[config.mk]
export PLATFORM = asap7
export DESIGN_NAME = seg7_scan_driver
export DESIGN_NICKNAME = d
export VERILOG_FILES = /design/src/rtl/seg7_pkg.sv /design/src/rtl/bcd2seg.sv /design/src/rtl/seg7_scan_driver.sv
export SDC_FILE = /design/constraint.sdc
export NUM_CORES = 1
export LEC_CHECK = 0
export BUFFER_PORTS_ARGS = -buffer_cell BUFx2_ASAP7_75t_R
export CORE_MARGIN = 0.75
export CORE_UTILIZATION = 40
export CORNER = BC
export DETAILED_ROUTE_END_ITERATION = 6
export PLACE_DENSITY_LB_ADDON = 0.12
export SLEW_MARGIN = 20
export SYNTH_ARGS = -nofsm -noshare
export SYNTH_HDL_FRONTEND = slang
export SYNTH_SLANG_ARGS = --single-unit
[constraint.sdc]
# times in ps, capacitances in fF
create_clock -name clk_i -period 310 [get_ports clk_i]
set_input_delay 15.5 -clock clk_i [delete_from_list [all_inputs] [get_ports clk_i]]
set_output_delay 15.5 -clock clk_i [all_outputs]
set_load 5 [all_outputs]
[src/rtl/seg7_pkg.sv]
// -----------------------------------------------------------------------------
// seg7_pkg
// Shared definitions for the watch-face 7-segment scanner:
//   - segment patterns {g,f,e,d,c,b,a}, active-high, for digits 0-9,
//     the dash shown for non-BCD values, and the all-off pattern
//   - AN_OFF, the active-low digit-enable value with every digit dark
//   - digit_idx_t, the 2-bit scan slot index (0 = min0 ... 3 = hour1)
//   - an_select(), which maps a slot index to its one-hot-low enable
// -----------------------------------------------------------------------------
package seg7_pkg;

    localparam logic [6:0] SEG_0     = 7'h3F;
    localparam logic [6:0] SEG_1     = 7'h06;
    localparam logic [6:0] SEG_2     = 7'h5B;
    localparam logic [6:0] SEG_3     = 7'h4F;
    localparam logic [6:0] SEG_4     = 7'h66;
    localparam logic [6:0] SEG_5     = 7'h6D;
    localparam logic [6:0] SEG_6     = 7'h7D;
    localparam logic [6:0] SEG_7     = 7'h07;
    localparam logic [6:0] SEG_8     = 7'h7F;
    localparam logic [6:0] SEG_9     = 7'h6F;
    localparam logic [6:0] SEG_DASH  = 7'h40;
    localparam logic [6:0] SEG_BLANK = 7'h00;

    localparam logic [3:0] AN_OFF    = 4'b1111;

    typedef logic [1:0] digit_idx_t;

    // One-hot-low digit enable for the given slot.
    function automatic logic [3:0] an_select(input digit_idx_t idx);
        an_select = ~(4'b0001 << idx);
    endfunction

endpackage

[src/rtl/bcd2seg.sv]
// -----------------------------------------------------------------------------
// bcd2seg
// Purely combinational BCD to 7-segment decoder. Values 10-15 are not valid
// BCD and are shown as a dash so a corrupted counter is visible on the face.
//   digit  in  4  BCD value
//   seg    out 7  segments {g,f,e,d,c,b,a}, active-high
// -----------------------------------------------------------------------------
module bcd2seg
    import seg7_pkg::*;
(
    input  logic [3:0] digit,
    output logic [6:0] seg
);

    always_comb begin
        // NOTE: a default before the case keeps every path assigned, so no latch is inferred.
        seg = SEG_DASH;
        case (digit)
            4'd0: seg = SEG_0;
            4'd1: seg = SEG_1;
            4'd2: seg = SEG_2;
            4'd3: seg = SEG_3;
            4'd4: seg = SEG_4;
            4'd5: seg = SEG_5;
            4'd6: seg = SEG_6;
            4'd7: seg = SEG_7;
            4'd8: seg = SEG_8;
            4'd9: seg = SEG_9;
            default: seg = SEG_DASH;
        endcase
    end

endmodule

[src/rtl/seg7_scan_driver.sv]
// -----------------------------------------------------------------------------
// seg7_scan_driver
// Four-digit multiplexed 7-segment scanner for the hh:mm watch face. Each
// digit owns a slot of PRESCALE cycles; the first DEAD cycles of every slot
// are blanked to stop ghosting between digits. The four input digits are
// copied into a shadow register once per frame, at the very end of slot 3,
// so one frame never shows a mix of old and new time. The colon toggles on
// every second tick, independently of the scan.
//
// Parameters:
//   PRESCALE  clock cycles per digit slot (>= 4)
//   DEAD      blanked cycles at the start of each slot (1 <= DEAD < PRESCALE)
//
// Ports:
//   clk_i       in   1  system clock
//   rst_ni      in   1  asynchronous active-low reset
//   min0_i      in   4  BCD minute units
//   min1_i      in   4  BCD minute tens
//   hour0_i     in   4  BCD hour units
//   hour1_i     in   4  BCD hour tens
//   sec_tick_i  in   1  one-cycle pulse per second
//   seg_o       out  7  segments {g,f,e,d,c,b,a}, active-high, registered
//   an_o        out  4  digit enables, active-low one-hot, registered
//                       (bit0 = min0 ... bit3 = hour1)
//   colon_o     out  1  colon LEDs, active-high, registered
//
// Build option:
//   SEG7_LZB_EN  when defined, a zero hour-tens digit is blanked for its
//                whole slot (leading-zero blanking); slot timing is unchanged.
// -----------------------------------------------------------------------------
module seg7_scan_driver
    import seg7_pkg::*;
#(
    parameter int PRESCALE = 1000,
    parameter int DEAD     = 16
) (
    input  logic       clk_i,
    input  logic       rst_ni,
    input  logic [3:0] min0_i,
    input  logic [3:0] min1_i,
    input  logic [3:0] hour0_i,
    input  logic [3:0] hour1_i,
    input  logic       sec_tick_i,
    output logic [6:0] seg_o,
    output logic [3:0] an_o,
    output logic       colon_o
);

    localparam int                CNT_W    = $clog2(PRESCALE);
    localparam logic [CNT_W-1:0]  CNT_LAST = CNT_W'(PRESCALE - 1);
    localparam logic [CNT_W-1:0]  CNT_DEAD = CNT_W'(DEAD);

    if (PRESCALE < 4) begin : g_bad_prescale
        $error("seg7_scan_driver: PRESCALE must be at least 4");
    end
    if (DEAD < 1 || DEAD >= PRESCALE) begin : g_bad_dead
        $error("seg7_scan_driver: DEAD must satisfy 1 <= DEAD < PRESCALE");
    end

    logic [CNT_W-1:0] cnt;
    digit_idx_t       idx;
    logic [3:0][3:0]  shadow;      // [0]=min0 [1]=min1 [2]=hour0 [3]=hour1
    logic             slot_end;
    logic             frame_end;
    logic [6:0]       seg_dec;
    logic             lzb_blank;
    logic [6:0]       seg_next;
    logic [3:0]       an_next;

    assign slot_end  = (cnt == CNT_LAST);
    assign frame_end = slot_end && (idx == 2'd3);

    // Slot prescaler and digit index.
    always_ff @(posedge clk_i or negedge rst_ni) begin
        if (!rst_ni) begin
            cnt <= '0;
            idx <= '0;
        end else if (slot_end) begin
            // NOTE: sequential state uses non-blocking assignments so every flop samples pre-edge values.
            cnt <= '0;
            idx <= idx + 2'd1;
        end else begin
            cnt <= cnt + 1'b1;
        end
    end

    // Shadow copy of the time, refreshed only between frames.
    always_ff @(posedge clk_i or negedge rst_ni) begin
        if (!rst_ni) begin
            // NOTE: the shadow is reset because the first frame after reset must show a defined "0".
            shadow <= '0;
        end else if (frame_end) begin
            shadow <= {hour1_i, hour0_i, min1_i, min0_i};
        end
    end

    bcd2seg u_bcd2seg (
        .digit (shadow[idx]),
        .seg   (seg_dec)
    );

`ifdef SEG7_LZB_EN
    assign lzb_blank = (idx == 2'd3) && (shadow[3] == 4'd0);
`else
    assign lzb_blank = 1'b0;
`endif

    always_comb begin
        seg_next = SEG_BLANK;
        an_next  = AN_OFF;
        if (cnt >= CNT_DEAD && !lzb_blank) begin
            seg_next = seg_dec;
            an_next  = an_select(idx);
        end
    end

    // Registered pad drivers; the colon is a plain toggle on the second tick.
    always_ff @(posedge clk_i or negedge rst_ni) begin
        if (!rst_ni) begin
            seg_o   <= SEG_BLANK;
            an_o    <= AN_OFF;
            colon_o <= 1'b0;
        end else begin
            seg_o   <= seg_next;
            an_o    <= an_next;
            colon_o <= colon_o ^ sec_tick_i;
        end
    end

endmodule

# [Word level (Yosys, flattened, before mapping)]
# Memory sizes are Yosys's and may differ from the RTL's.
# Cells that the tools add are included.
[classes] n_shift=1 n_mux=5 n_addsub=2 n_eq_ne=2 magnitude_cmp=2 reduce_logical=1 bitwise_logic=2
[op_table] operator="10-bit by 1-bit adder with 10-bit output (second input constant)" n=1
[op_table] operator="10-bit equality test (second input constant)" n=1
[op_table] operator="10-bit by 5-bit >= comparator with 1-bit output (second input constant)" n=1
[op_table] operator="10-bit two-way mux" n=1
[op_table] operator="4-bit binary-select mux with 2-bit select" n=1
[op_table] operator="4-bit two-way mux" n=2
[op_table] operator="7-bit two-way mux" n=1
[op_table] operator="4-bit NOT" n=1
[op_table] operator="1-bit by 2-bit << shifter with 4-bit output (first input constant)" n=1
[op_table] operator="2-bit by 3-bit less-than comparator with 1-bit output (second input constant)" n=1
[op_table] operator="2-bit by 1-bit adder with 2-bit output (second input constant)" n=1
[op_table] operator="2-bit equality test (second input constant)" n=1
[op_table] operator="1-bit logical AND" n=1
[op_table] operator="1-bit XOR" n=1
[word_totals] mem_bits_ro=112 n_memories=1 word_cells=25 reg_bits=40 inputBits=19 out_inout_bits=12
[mem_list] memory="(name not given)" depth=16 width=7 read_ports=1 rd_ports_with_merged_regs=0 wr=0 line_no="bcd2seg.sv:18" text="case (digit)"

# [Longest topological paths before layout]
# Gate-level depths: netlist (run 1).
# An unclocked memory read counts as a cell.
[depth] ltp_word=4 mapped_depth=7 depth_no_buf=5

# [Modules after synthesis]
# From an unflattened synthesis (run 1), not the netlist that was laid out.
[hier_totals] cells_unflattened=213 hier_area_um2=30.735
[by_module_without_submodules] module="seg7_scan_driver" seq_area_each_um2=15.163 cells_per_inst=186 area_each_um2=27.964 instances=1
[by_module_without_submodules] module="bcd2seg" seq_area_each_um2=0.000 cells_per_inst=27 area_each_um2=2.770 instances=1

# [Worst setup path after synthesis (run 1)]
# OpenSTA, ideal clock, no wires.
[synth_timing] path_type="register to register" from="register cnt[0]" to="register shadow[13] (netlist name)" arrival_ps=205.5 setup_time_ps=14.6 slack_ps=89.9 period_less_slack_ps=220.1 n_path_buf=1 stages_incl_launch_ff=7 t_required_ps=295.4 path_cell_list="DFFASRHQNx1 > OR3x1 > OR5x1 > OR4x2 > BUFx6f > NAND2x1 > OA21x2"
[synth_between] elab_chain_len=2
[synth_rtl] element="from (decl)" line_no="seg7_scan_driver.sv:60" text="logic [CNT_W-1:0] cnt;"
[synth_rtl] element="from (signal assigned)" line_no="seg7_scan_driver.sv:83" text="cnt <= cnt + 1'b1;"
[synth_rtl] element="10-bit equality test" line_no="seg7_scan_driver.sv:70" text="assign slot_end = (cnt == CNT_LAST);"
[synth_rtl] element="1-bit logical AND" line_no="seg7_scan_driver.sv:71" text="assign frame_end = slot_end && (idx == 2'd3);"
[synth_rtl] element="to (signal assigned)" line_no="seg7_scan_driver.sv:93" text="shadow <= {hour1_i, hour0_i, min1_i, min0_i};"
[synth_rtl] element="to (decl)" line_no="seg7_scan_driver.sv:62" text="logic [3:0][3:0] shadow;"
# No other way between the ends.
# A chain may end at the register's enable or synchronous reset.

# [Worst setup path in the final report (run 1)]
[layout_timing] from="register cnt[0]" to="register shadow[7] (netlist name)"
# The elaborated chain is that of the path after synthesis.

==> impl_metrics.yaml, run 1 <==
outcome:
  status: "finished, final reports clean"
drt:
  drc: 0
  dr.first_iter.drc_count: 27
  avgRoutedWirePerCell_um: 1.23
  routed_wl_um: 434
  route.m4.wl_um: 28
  drtPass1Iterations: 2
  vias: 1886
  ant_nets: 0
  routed_via_density: 5.33
  m3WireLength_um: 208
  wl_m2_um: 186
sta:
  max_freq_mhz: 3800
  slew-limit-headroom_pct: 57.3
  fin_crit_ps: 263
  fin_crit_sh_pct: 84.9
  tightest_slew_ps: 137
  fin_setup_tns_ps: 0
  whs_ps: 4.37
  rsz0062_at_grt: "false"
  drv_slew: 0
  setup_viol_count_final: 0
  hold_violations: 0
  finalClockSkew_ps: 4.05
cts:
  holdBufCountCts: 34
  cts_buffer_depth: 2
  clk_latency_ps: 40
  ctsHtreeMaxLevel: 2
  clock-root-buffer: "BUFx2"
  cts_setup_buffers: 0
  cts_buffers: 5
  cts_resized: 0
  cts_sinks: 40
  cts_tree: "done"
  path_clk_slew_ps: 29
finish:
  drive_above_1_share_pct: 42.1
  fin_area_um2: 37.5
  final_common_cell: "BUFx2"
  fillCellCount: 386
  instances_no_fill: 354
  seq_area_um2: 15.2
  multiInputGateArea_um2: 12.2
  synthToLayoutAreaGrowth_pct: 28.2
  antennaDiodeCount: 0
  final_cell_mix: "70 x BUFx2, 40 x DFFASRHQNx1, 40 x TIEHIx1"
  nets: 310
global_routing:
  m2_usage_pct: 13.8
  grt_max_degree: 41
  grtUsageTotal_pct: 5.97
  grt_pass1_vias: 1823
  use_m3_pct: 11.2
  top_usage_layer: "M2"
  use_m4_pct: 2.41
  overflow: 0
  grt_pass1_wl_um: 770
logic_synthesis:
  synthCells: 188
  ys.flop_type: "DFFASRHQNx1"
  yosys_warnings: 1
  ys_seq_elements: 40
  ys_seq_area_share_pct: 51.8
  synthArstFlopShare_pct: 100
  synth_cell_types: 27
  synth_area_um2: 29.3
  avgSynthCellArea_um2: 0.156
worst_setup_path:
  worst_ep_arrival_time_ps: 290
  crit_path_end_kind: "flip-flop"
  start_kind: "flip-flop"
  required_ps: 337
  worstSetupPathType: "flip-flop to flip-flop"
  cp_max_fo: 32
placed_design:
  hpwlAfterDp_um: 300
  gp_routability_congestion: 0.535
  place_area_um2: 34.2
  placedCellCount: 311
  portBuffers: 30
floorplan:
  rows: 31
  core_um2: 71.4
  dieArea_um2: 101
  die_height_um: 10.1
  floorplan.initialDensity_pct: 41.0
  die_w_um: 10.1
  ioPinCount: 31
worst_hold_path:
  hold_class: "input pin to asynchronous set/reset pin"
power_and_ir_drop:
  total_power_mw: 0.281
  leakage_nw: 19.6
  p_per_area_nw_per_um2: 7480
  irDropWorstVdd_uv: 2270
run:
  cap_violations: 0
Yosys cell counts (2+ instances only):
library cell | number | area, µm²
AND3x1 | 5 | 0.437
BUFx3 | 3 | 0.262
AND2x2 | 6 | 0.525
AO211x2 | 2 | 0.467
OR3x1 | 10 | 0.875
OA211x2 | 8 | 0.933
AO21x1 | 4 | 0.350
XOR2x2 | 2 | 0.321
DFFASRHQNx1 | 40 | 15.2
OAI21x1 | 6 | 0.700
BUFx6f | 2 | 0.292
AOI21x1 | 3 | 0.350
NOR2x1 | 4 | 0.350
OAI22x1 | 2 | 0.292
INVx1 | 23 | 1.01
OA21x2 | 21 | 2.14
XNOR2x2 | 4 | 0.642
NAND2x1 | 25 | 2.19
AOI211x1 | 3 | 0.525
BUFx2 | 4 | 0.292
OR2x2 | 4 | 0.350
OR4x2 | 2 | 0.233
stage by stage:
step	utilization, %	worst slack (ps)
6_report	52.5	46.9
4_1_cts	52.4	50.3
2_1_floorplan	-	89.9
3_3_place_gp	47.9	59.6
3_5_place_dp	47.9	56.8
5_1_grt	52.5	33.6
kinds of logic after synthesis:
kind of cell,count (synthesis),share of synthesized area (%)
other,1,0.149
xor gates and xnor gates,6,3.29
buffers and inverters,32,6.33
and+or+nand+nor,59,18.0
AOI/OAI and AO/OA,50,20.4
DFF,40,51.8
area by class of cell:
type                       count  area share, %
inverter                      23           2.68
clock inverter                 2          0.428
tie                           40           4.66
clock buffer                   6           1.59
tap                           62           4.82
sequential                    40           40.4
timing repair buffer          66           12.9
multi-input combinational    115           32.5
flip-flops by register name, summed over array words and instances, names as in the netlist:
| signal | count |
|---|---|
| seg_o | 7 |
| an_o | 4 |
| idx | 2 |
| cnt | 10 |
| colon_o | 1 |
| shadow | 16 |
worst paths after layout:
kind | from | slack (ps) | cells past startpoint | endpoint
max | cnt[0] | 47 | 5 | shadow[7]
min | rst_ni | 4 | 2 | colon_o
max reg2reg | cnt[0] | 47 | 5 | shadow[7]
min reg2reg | cnt[0] | 43 | 0 | cnt[0]
max in group asynchronous | rst_ni | 251 | 2 | an_o[0]
min in group clk_i | min1_i[0] | 10 | 4 | shadow[4]
worst max-delay path, cell delays in order (launching register included):
cell and delay, ps:
DFFASRHQNx1 58, OR3x1 30, OR5x1 41, OR4x2 71, NAND2x1 21, OA21x2 18
where the power goes:
| group | internal [mW] | switching (mW) |
|---|---|---|
| clock | 0.0477 | 0.0670 |
| combinational | 0.0173 | 0.0179 |
| sequential | 0.129 | 0.00169 |
| total | 0.194 | 0.0866 |
layer usage:
metal | vias up | share of wire (%)
M4 | 12 | 6.5
M1 | 789 | -
M3 | 61 | 48
M5 | 0 | 2.5
M7 | - | 0
M2 | 1024 | 43
M6 | 0 | 0
(Power assumes the default switching activity.)
==> run 2: changes to the inputs <==
--- a/config.mk
+++ b/config.mk
@@ -5,6 +5,7 @@
 export SDC_FILE = /design/constraint.sdc
 export NUM_CORES = 1
 export LEC_CHECK = 0
+export ABC_AREA = 1
 export BUFFER_PORTS_ARGS = -buffer_cell BUFx2_ASAP7_75t_R
 export CORE_MARGIN = 0.75
 export CORE_UTILIZATION = 40
==> constraint.sdc (replaced) <==
# times in ps, capacitances in fF
create_clock -name clk_i -period 239 [get_ports clk_i]
set_input_delay 11.95 -clock clk_i [delete_from_list [all_inputs] [get_ports clk_i]]
set_output_delay 11.95 -clock clk_i [all_outputs]
set_load 5 [all_outputs]
==> impl_metrics.yaml, run 2 <==
cts:
  path_clk_slew_ps: 27
  cts_buffers: 5
  clk_latency_ps: 39
  clock-root-buffer: "BUFx2"
  cts_buffer_depth: 2
  cts_tree: "done"
  cts_setup_buffers: 0
  ctsHtreeMaxLevel: 2
  cts_sinks: 40
global_routing:
  grt_pass1_vias: 2098
  grt_max_degree: 41
  overflow: 0
  grt_pass1_wl_um: 864
  grtUsageTotal_pct: 5.91
worst_hold_path:
  hold_class: "input pin to asynchronous set/reset pin"
logic_synthesis:
  yosysMostFrequentCell: "DFFASRHQNx1"
  ys_seq_area_share_pct: 45.4
  synth_cell_types: 26
  ys_seq_elements: 40
  synthCells: 229
  yosysTopAreaCellShare_pct: 45.4
  yosys_warnings: 1
  ys.flop_type: "DFFASRHQNx1"
  synth.area.top_cells: "DFFASRHQNx1 45%, NAND3x1 8.6%, NAND2x1 7.9%, NOR2x1 6.5%, AO21x1 5.0%"
  yosys.area.top_type: "DFFASRHQNx1"
  avgSynthCellArea_um2: 0.146
  yosys-top-cells-count: "40 x DFFASRHQNx1, 31 x INVx1, 30 x NAND2x1"
  synthArstFlopShare_pct: 100
  synth_area_um2: 33.4
drt:
  drc: 0
  dr.first_iter.drc_count: 32
  routed_wl_um: 496
  drtPass1Iterations: 2
  vias: 2128
  routed_via_density: 5.25
  avgRoutedWirePerCell_um: 1.22
  ant_nets: 0
finish:
  largest_reg_flops: 16
  antennaDiodeCount: 0
  regMostFlops: "shadow"
  nets: 357
  largestRegisters: "shadow: 16 flops, cnt: 10 flops, seg_o: 7 flops"
  drive_above_1_share_pct: 30.7
  final_cell_mix: "70 x BUFx2, 40 x DFFASRHQNx1, 40 x TIEHIx1"
  fillCellCount: 445
  synthToLayoutAreaGrowth_pct: 27.0
  final_common_cell: "BUFx2"
worst_setup_path:
  crit_path_end_kind: "flip-flop"
  slowest_delay_ps: 51
  worstSetupPathType: "flip-flop to flip-flop"
  timing.critical_path.cells: "INVx1, NOR2x1, NAND2x1, NOR2x1, AND2x2, BUFx3, AO21x1, NAND2x1"
  slowest_stage: "DFFASRHQNx1"
  cp_max_fo: 13
  required_ps: 265
  start_kind: "flip-flop"
  worst_ep_arrival_time_ps: 233
sta:
  slew-limit-headroom_pct: 57.4
  tightest_slew_ps: 136
  rsz0062_at_grt: "false"
  fin_setup_tns_ps: 0
  fin_crit_sh_pct: 86.3
  fin_crit_ps: 206
  hold_violations: 0
  drv_slew: 0
  setup_viol_count_final: 0
  fin_ws_ps: 32.7
  max_freq_mhz: 4850
  finalClockSkew_ps: 3.64
outcome:
  status: "finished, final reports clean"
power_and_ir_drop:
  leakage_nw: 23.7
  p_per_area_nw_per_um2: 10000
  irDropWorstVdd_uv: 4020
run:
  cap_violations: 0
placed_design:
  hpwlAfterDp_um: 355
  post-place-ws_ps: 38.9
  gp_routability_congestion: 0.543
  portBuffers: 30
floorplan:
  floorplan.initialDensity_pct: 41.1
  core_um2: 81.3
  ioPinCount: 31
  die_height_um: 10.6
  dieArea_um2: 113
  die_w_um: 10.6
  rows: 33
## run 2: kinds of logic after synthesis
| logic type | after synthesis | share of synthesized area, % |
|---|---|---|
| and+or+nand+nor | 93 | 29.2 |
| other | 1 | 0.131 |
| DFF | 40 | 45.4 |
| xor gates and xnor gates | 7 | 3.36 |
| AOI/OAI and AO/OA | 45 | 13.9 |
| buffers and inverters | 43 | 7.99 |
## run 2: area by class of cell
class	instances	area [µm²]	area share [%]
tie cells	40	1.75	4.12
multi-input cells	145	15.5	36.6
inverters	33	1.50	3.54
flip-flops and latches	40	15.2	35.7
repair buffers	73	5.55	13.1
clock buffers	8	1.01	2.37
well taps	66	1.92	4.54
## run 2: worst max-delay path, delay by kind of cell, from the launching register on
kind,cells,cell delay (ps)
AO/OA/AOI/OAI,1,19
buffers and inverters,2,45
flip-flops,1,51
AND/OR/NAND/NOR,5,75
## run 2: through the flow
stage / cell area, µm² / hold WS (ps) / instances / power, mW / utilization, %
detailed placement: 38.9 / 30.1 / 362 / 0.233 / 47.8
floorplan: 35.1 / -13.8 / 268 / 0.215 / -
global placement: 38.9 / 29.9 / 362 / 0.233 / 47.8
finish: 42.4 / 4.87 / 405 / 0.424 / 52.2
CTS: 42.4 / 5.73 / 405 / 0.429 / 52.2
global route: 42.4 / 5.94 / 405 / 0.441 / 52.2
## run 2: layer usage
metal | GRT usage [%] | routed length, µm | part of all wire (%) | up-vias
M7 | 0 | 0 | 0 | -
M6 | 0 | 0 | 0 | 0
M5 | 1.77 | 14 | 2.8 | 0
M4 | 2.06 | 26 | 5.2 | 21
M3 | 12.4 | 255 | 51 | 60
M2 | 12.6 | 200 | 40 | 1153
M1 | - | - | - | 894
## run 2: report_power, final
part	leakage (nW)	internal (mW)	switching, mW	total (mW)
registers	4.72	0.189	0.00235	0.192
clock network	0.826	0.104	0.0815	0.185
logic	18.1	0.0226	0.0250	0.0476
## run 2: final timing paths
kind / slack (ps) / cells past startpoint / startpoint / to
hold / removal: 5 / 2 / rst_ni / seg_o[4]
max in group asynchronous: 179 / 2 / rst_ni / an_o[2]
hold reg to reg: 36 / 0 / cnt[0] / cnt[0]
setup / recovery: 33 / 8 / cnt[4] / shadow[3]
setup reg to reg: 33 / 8 / cnt[4] / shadow[3]
min in group clk_i: 10 / 5 / min0_i[2] / shadow[2]
## run 2: timing repair
item | CTS | global route
hold buffers | 35 | 0
hold endpoints to repair | 53 | 0
gates resized for setup | 0 | 0
endpoints found under the setup margin | 0 | 0
==> run 3: changes to the inputs <==
--- a/config.mk
+++ b/config.mk
@@ -5,13 +5,13 @@
 export SDC_FILE = /design/constraint.sdc
 export NUM_CORES = 1
 export LEC_CHECK = 0
-export ABC_AREA = 1
+export ABC_AREA = 0
 export BUFFER_PORTS_ARGS = -buffer_cell BUFx2_ASAP7_75t_R
 export CORE_MARGIN = 0.75
 export CORE_UTILIZATION = 40
 export CORNER = BC
 export DETAILED_ROUTE_END_ITERATION = 6
-export PLACE_DENSITY_LB_ADDON = 0.12
+export PLACE_DENSITY = 0.67
 export SLEW_MARGIN = 20
 export SYNTH_ARGS = -nofsm -noshare
 export SYNTH_HDL_FRONTEND = slang
==> impl_metrics.yaml, run 3 (synthesized netlist as in run 1, its figures left out) <==
sta:
  tightest_slew_ps: 66.2
  max_freq_mhz: 4300
  fin_crit_sh_pct: 97.3
  whs_ps: 6.98
  fin_setup_tns_ps: 0
  rsz0062_at_grt: "false"
  drv_slew: 0
  hold_violations: 0
  fin_ws_ps: 6.43
  setup_viol_count_final: 0
  finalClockSkew_ps: 4.70
  fin_crit_ps: 233
  slew-limit-headroom_pct: 79.3
power_and_ir_drop:
  irDropWorstVdd_uv: 3530
  leakage_nw: 21.0
  total_power_mw: 0.382
  p_per_area_nw_per_um2: 9910
cts:
  cts_tree: "done"
  cts_resized: 0
  clock-root-buffer: "BUFx2"
  ctsHtreeMaxLevel: 2
  clk_latency_ps: 40
  cts_buffer_depth: 2
  cts_buffers: 5
  path_clk_slew_ps: 28
  cts_sinks: 40
outcome:
  status: "finished, final reports clean"
finish:
  multiInputGateArea_um2: 12.2
  largest_reg_flops: 16
  drive_above_1_share_pct: 44.0
  fin_area_um2: 38.5
  fillCellCount: 378
  final_cell_mix: "72 x BUFx2, 40 x DFFASRHQNx1, 40 x TIEHIx1"
  antennaDiodeCount: 0
  regMostFlops: "shadow"
  largestRegisters: "shadow: 16 flops, cnt: 10 flops, seg_o: 7 flops"
  synthToLayoutAreaGrowth_pct: 31.7
  seq_area_um2: 15.2
  final_common_cell: "BUFx2"
  post-route-util_pct: 54.0
  nets: 320
  instances_no_fill: 364
global_routing:
  grtUsageTotal_pct: 6.11
  m2_usage_pct: 14.3
  use_m4_pct: 2.21
  grt_max_degree: 33
  use_m3_pct: 11.5
  grt_pass1_vias: 1849
  overflow: 0
  top_usage_layer: "M2"
  grt_pass1_wl_um: 796
worst_setup_path:
  worstSetupPathType: "flip-flop to flip-flop"
  required_ps: 266
  start_kind: "flip-flop"
  worstReg2RegStart: "cnt[2]"
  cp-startpoint: "cnt[2]"
  worst_ep_arrival_time_ps: 260
  cp_max_fo: 32
  crit_path_end_kind: "flip-flop"
floorplan:
  die_w_um: 10.1
  core_um2: 71.4
  dieArea_um2: 101
  rows: 31
  ioPinCount: 31
  die_height_um: 10.1
  floorplan.initialDensity_pct: 41.0
placed_design:
  hpwlAfterDp_um: 323
  portBuffers: 30
  gp_routability_congestion: 0.562
  place_area_um2: 35.0
  post-place-ws_ps: 16.9
  placedCellCount: 319
worst_hold_path:
  hold_class: "input pin to flip-flop"
  min_from: "hour0_i[1]"
drt:
  ant_nets: 0
  routed_via_density: 5.35
  drc: 0
  drtPass1Iterations: 3
  vias: 1948
  dr.first_iter.drc_count: 22
  routed_wl_um: 444
  avgRoutedWirePerCell_um: 1.22
run:
  cap_violations: 0
-- run 3: worst max-delay path, cell delays in order (launching register included) --
cell and delay, ps:
DFFASRHQNx1 53, OR3x1 30, OR5x1 41, OR4x2 34, BUFx6f 23, NAND2x1 14, OA21x2 17
-- run 3: power breakdown --
part / leakage, nW / internal, mW / switching (mW) / total, mW
sequential: 4.38 / 0.167 / 0.00232 / 0.169
combinational: 15.9 / 0.0234 / 0.0236 / 0.0470
clock: 0.680 / 0.0791 / 0.0865 / 0.166
total: 21.0 / 0.270 / 0.112 / 0.382
-- run 3: final timing paths --
kind	endpoint	slack (ps)	depth (start not counted)
min in group asynchronous	cnt[7]	8	4
min reg2reg	cnt[0]	47	1
max in group asynchronous	an_o[3]	187	4
min	shadow[9]	7	4
max	shadow[15]	6	6
max reg2reg	shadow[15]	6	6
-- run 3: area by class of cell --
cell class,instances,share of cell area [%]
Sequential cell,40,39.3
Multi-Input combinational cell,115,31.7
Timing Repair Buffer,76,14.9
Tap cell,62,4.69
Tie cell,40,4.54
Inverter,23,2.61
Clock buffer,7,2.01
Clock inverter,1,0.265
-- run 3: metal layers --
metal | vias up | wire length (µm)
M1 | 809 | -
M3 | 70 | 212
M5 | 0 | 11
M6 | 0 | 0
M4 | 12 | 33
M7 | - | 0
M2 | 1057 | 187
-- run 3: what timing repair did --
item                                    4_1_cts  5_1_grt
endpoints found under the setup margin        0        0
hold endpoints to repair                     35        0
setup buffers                                 0        0
hold buffers                                 37        0
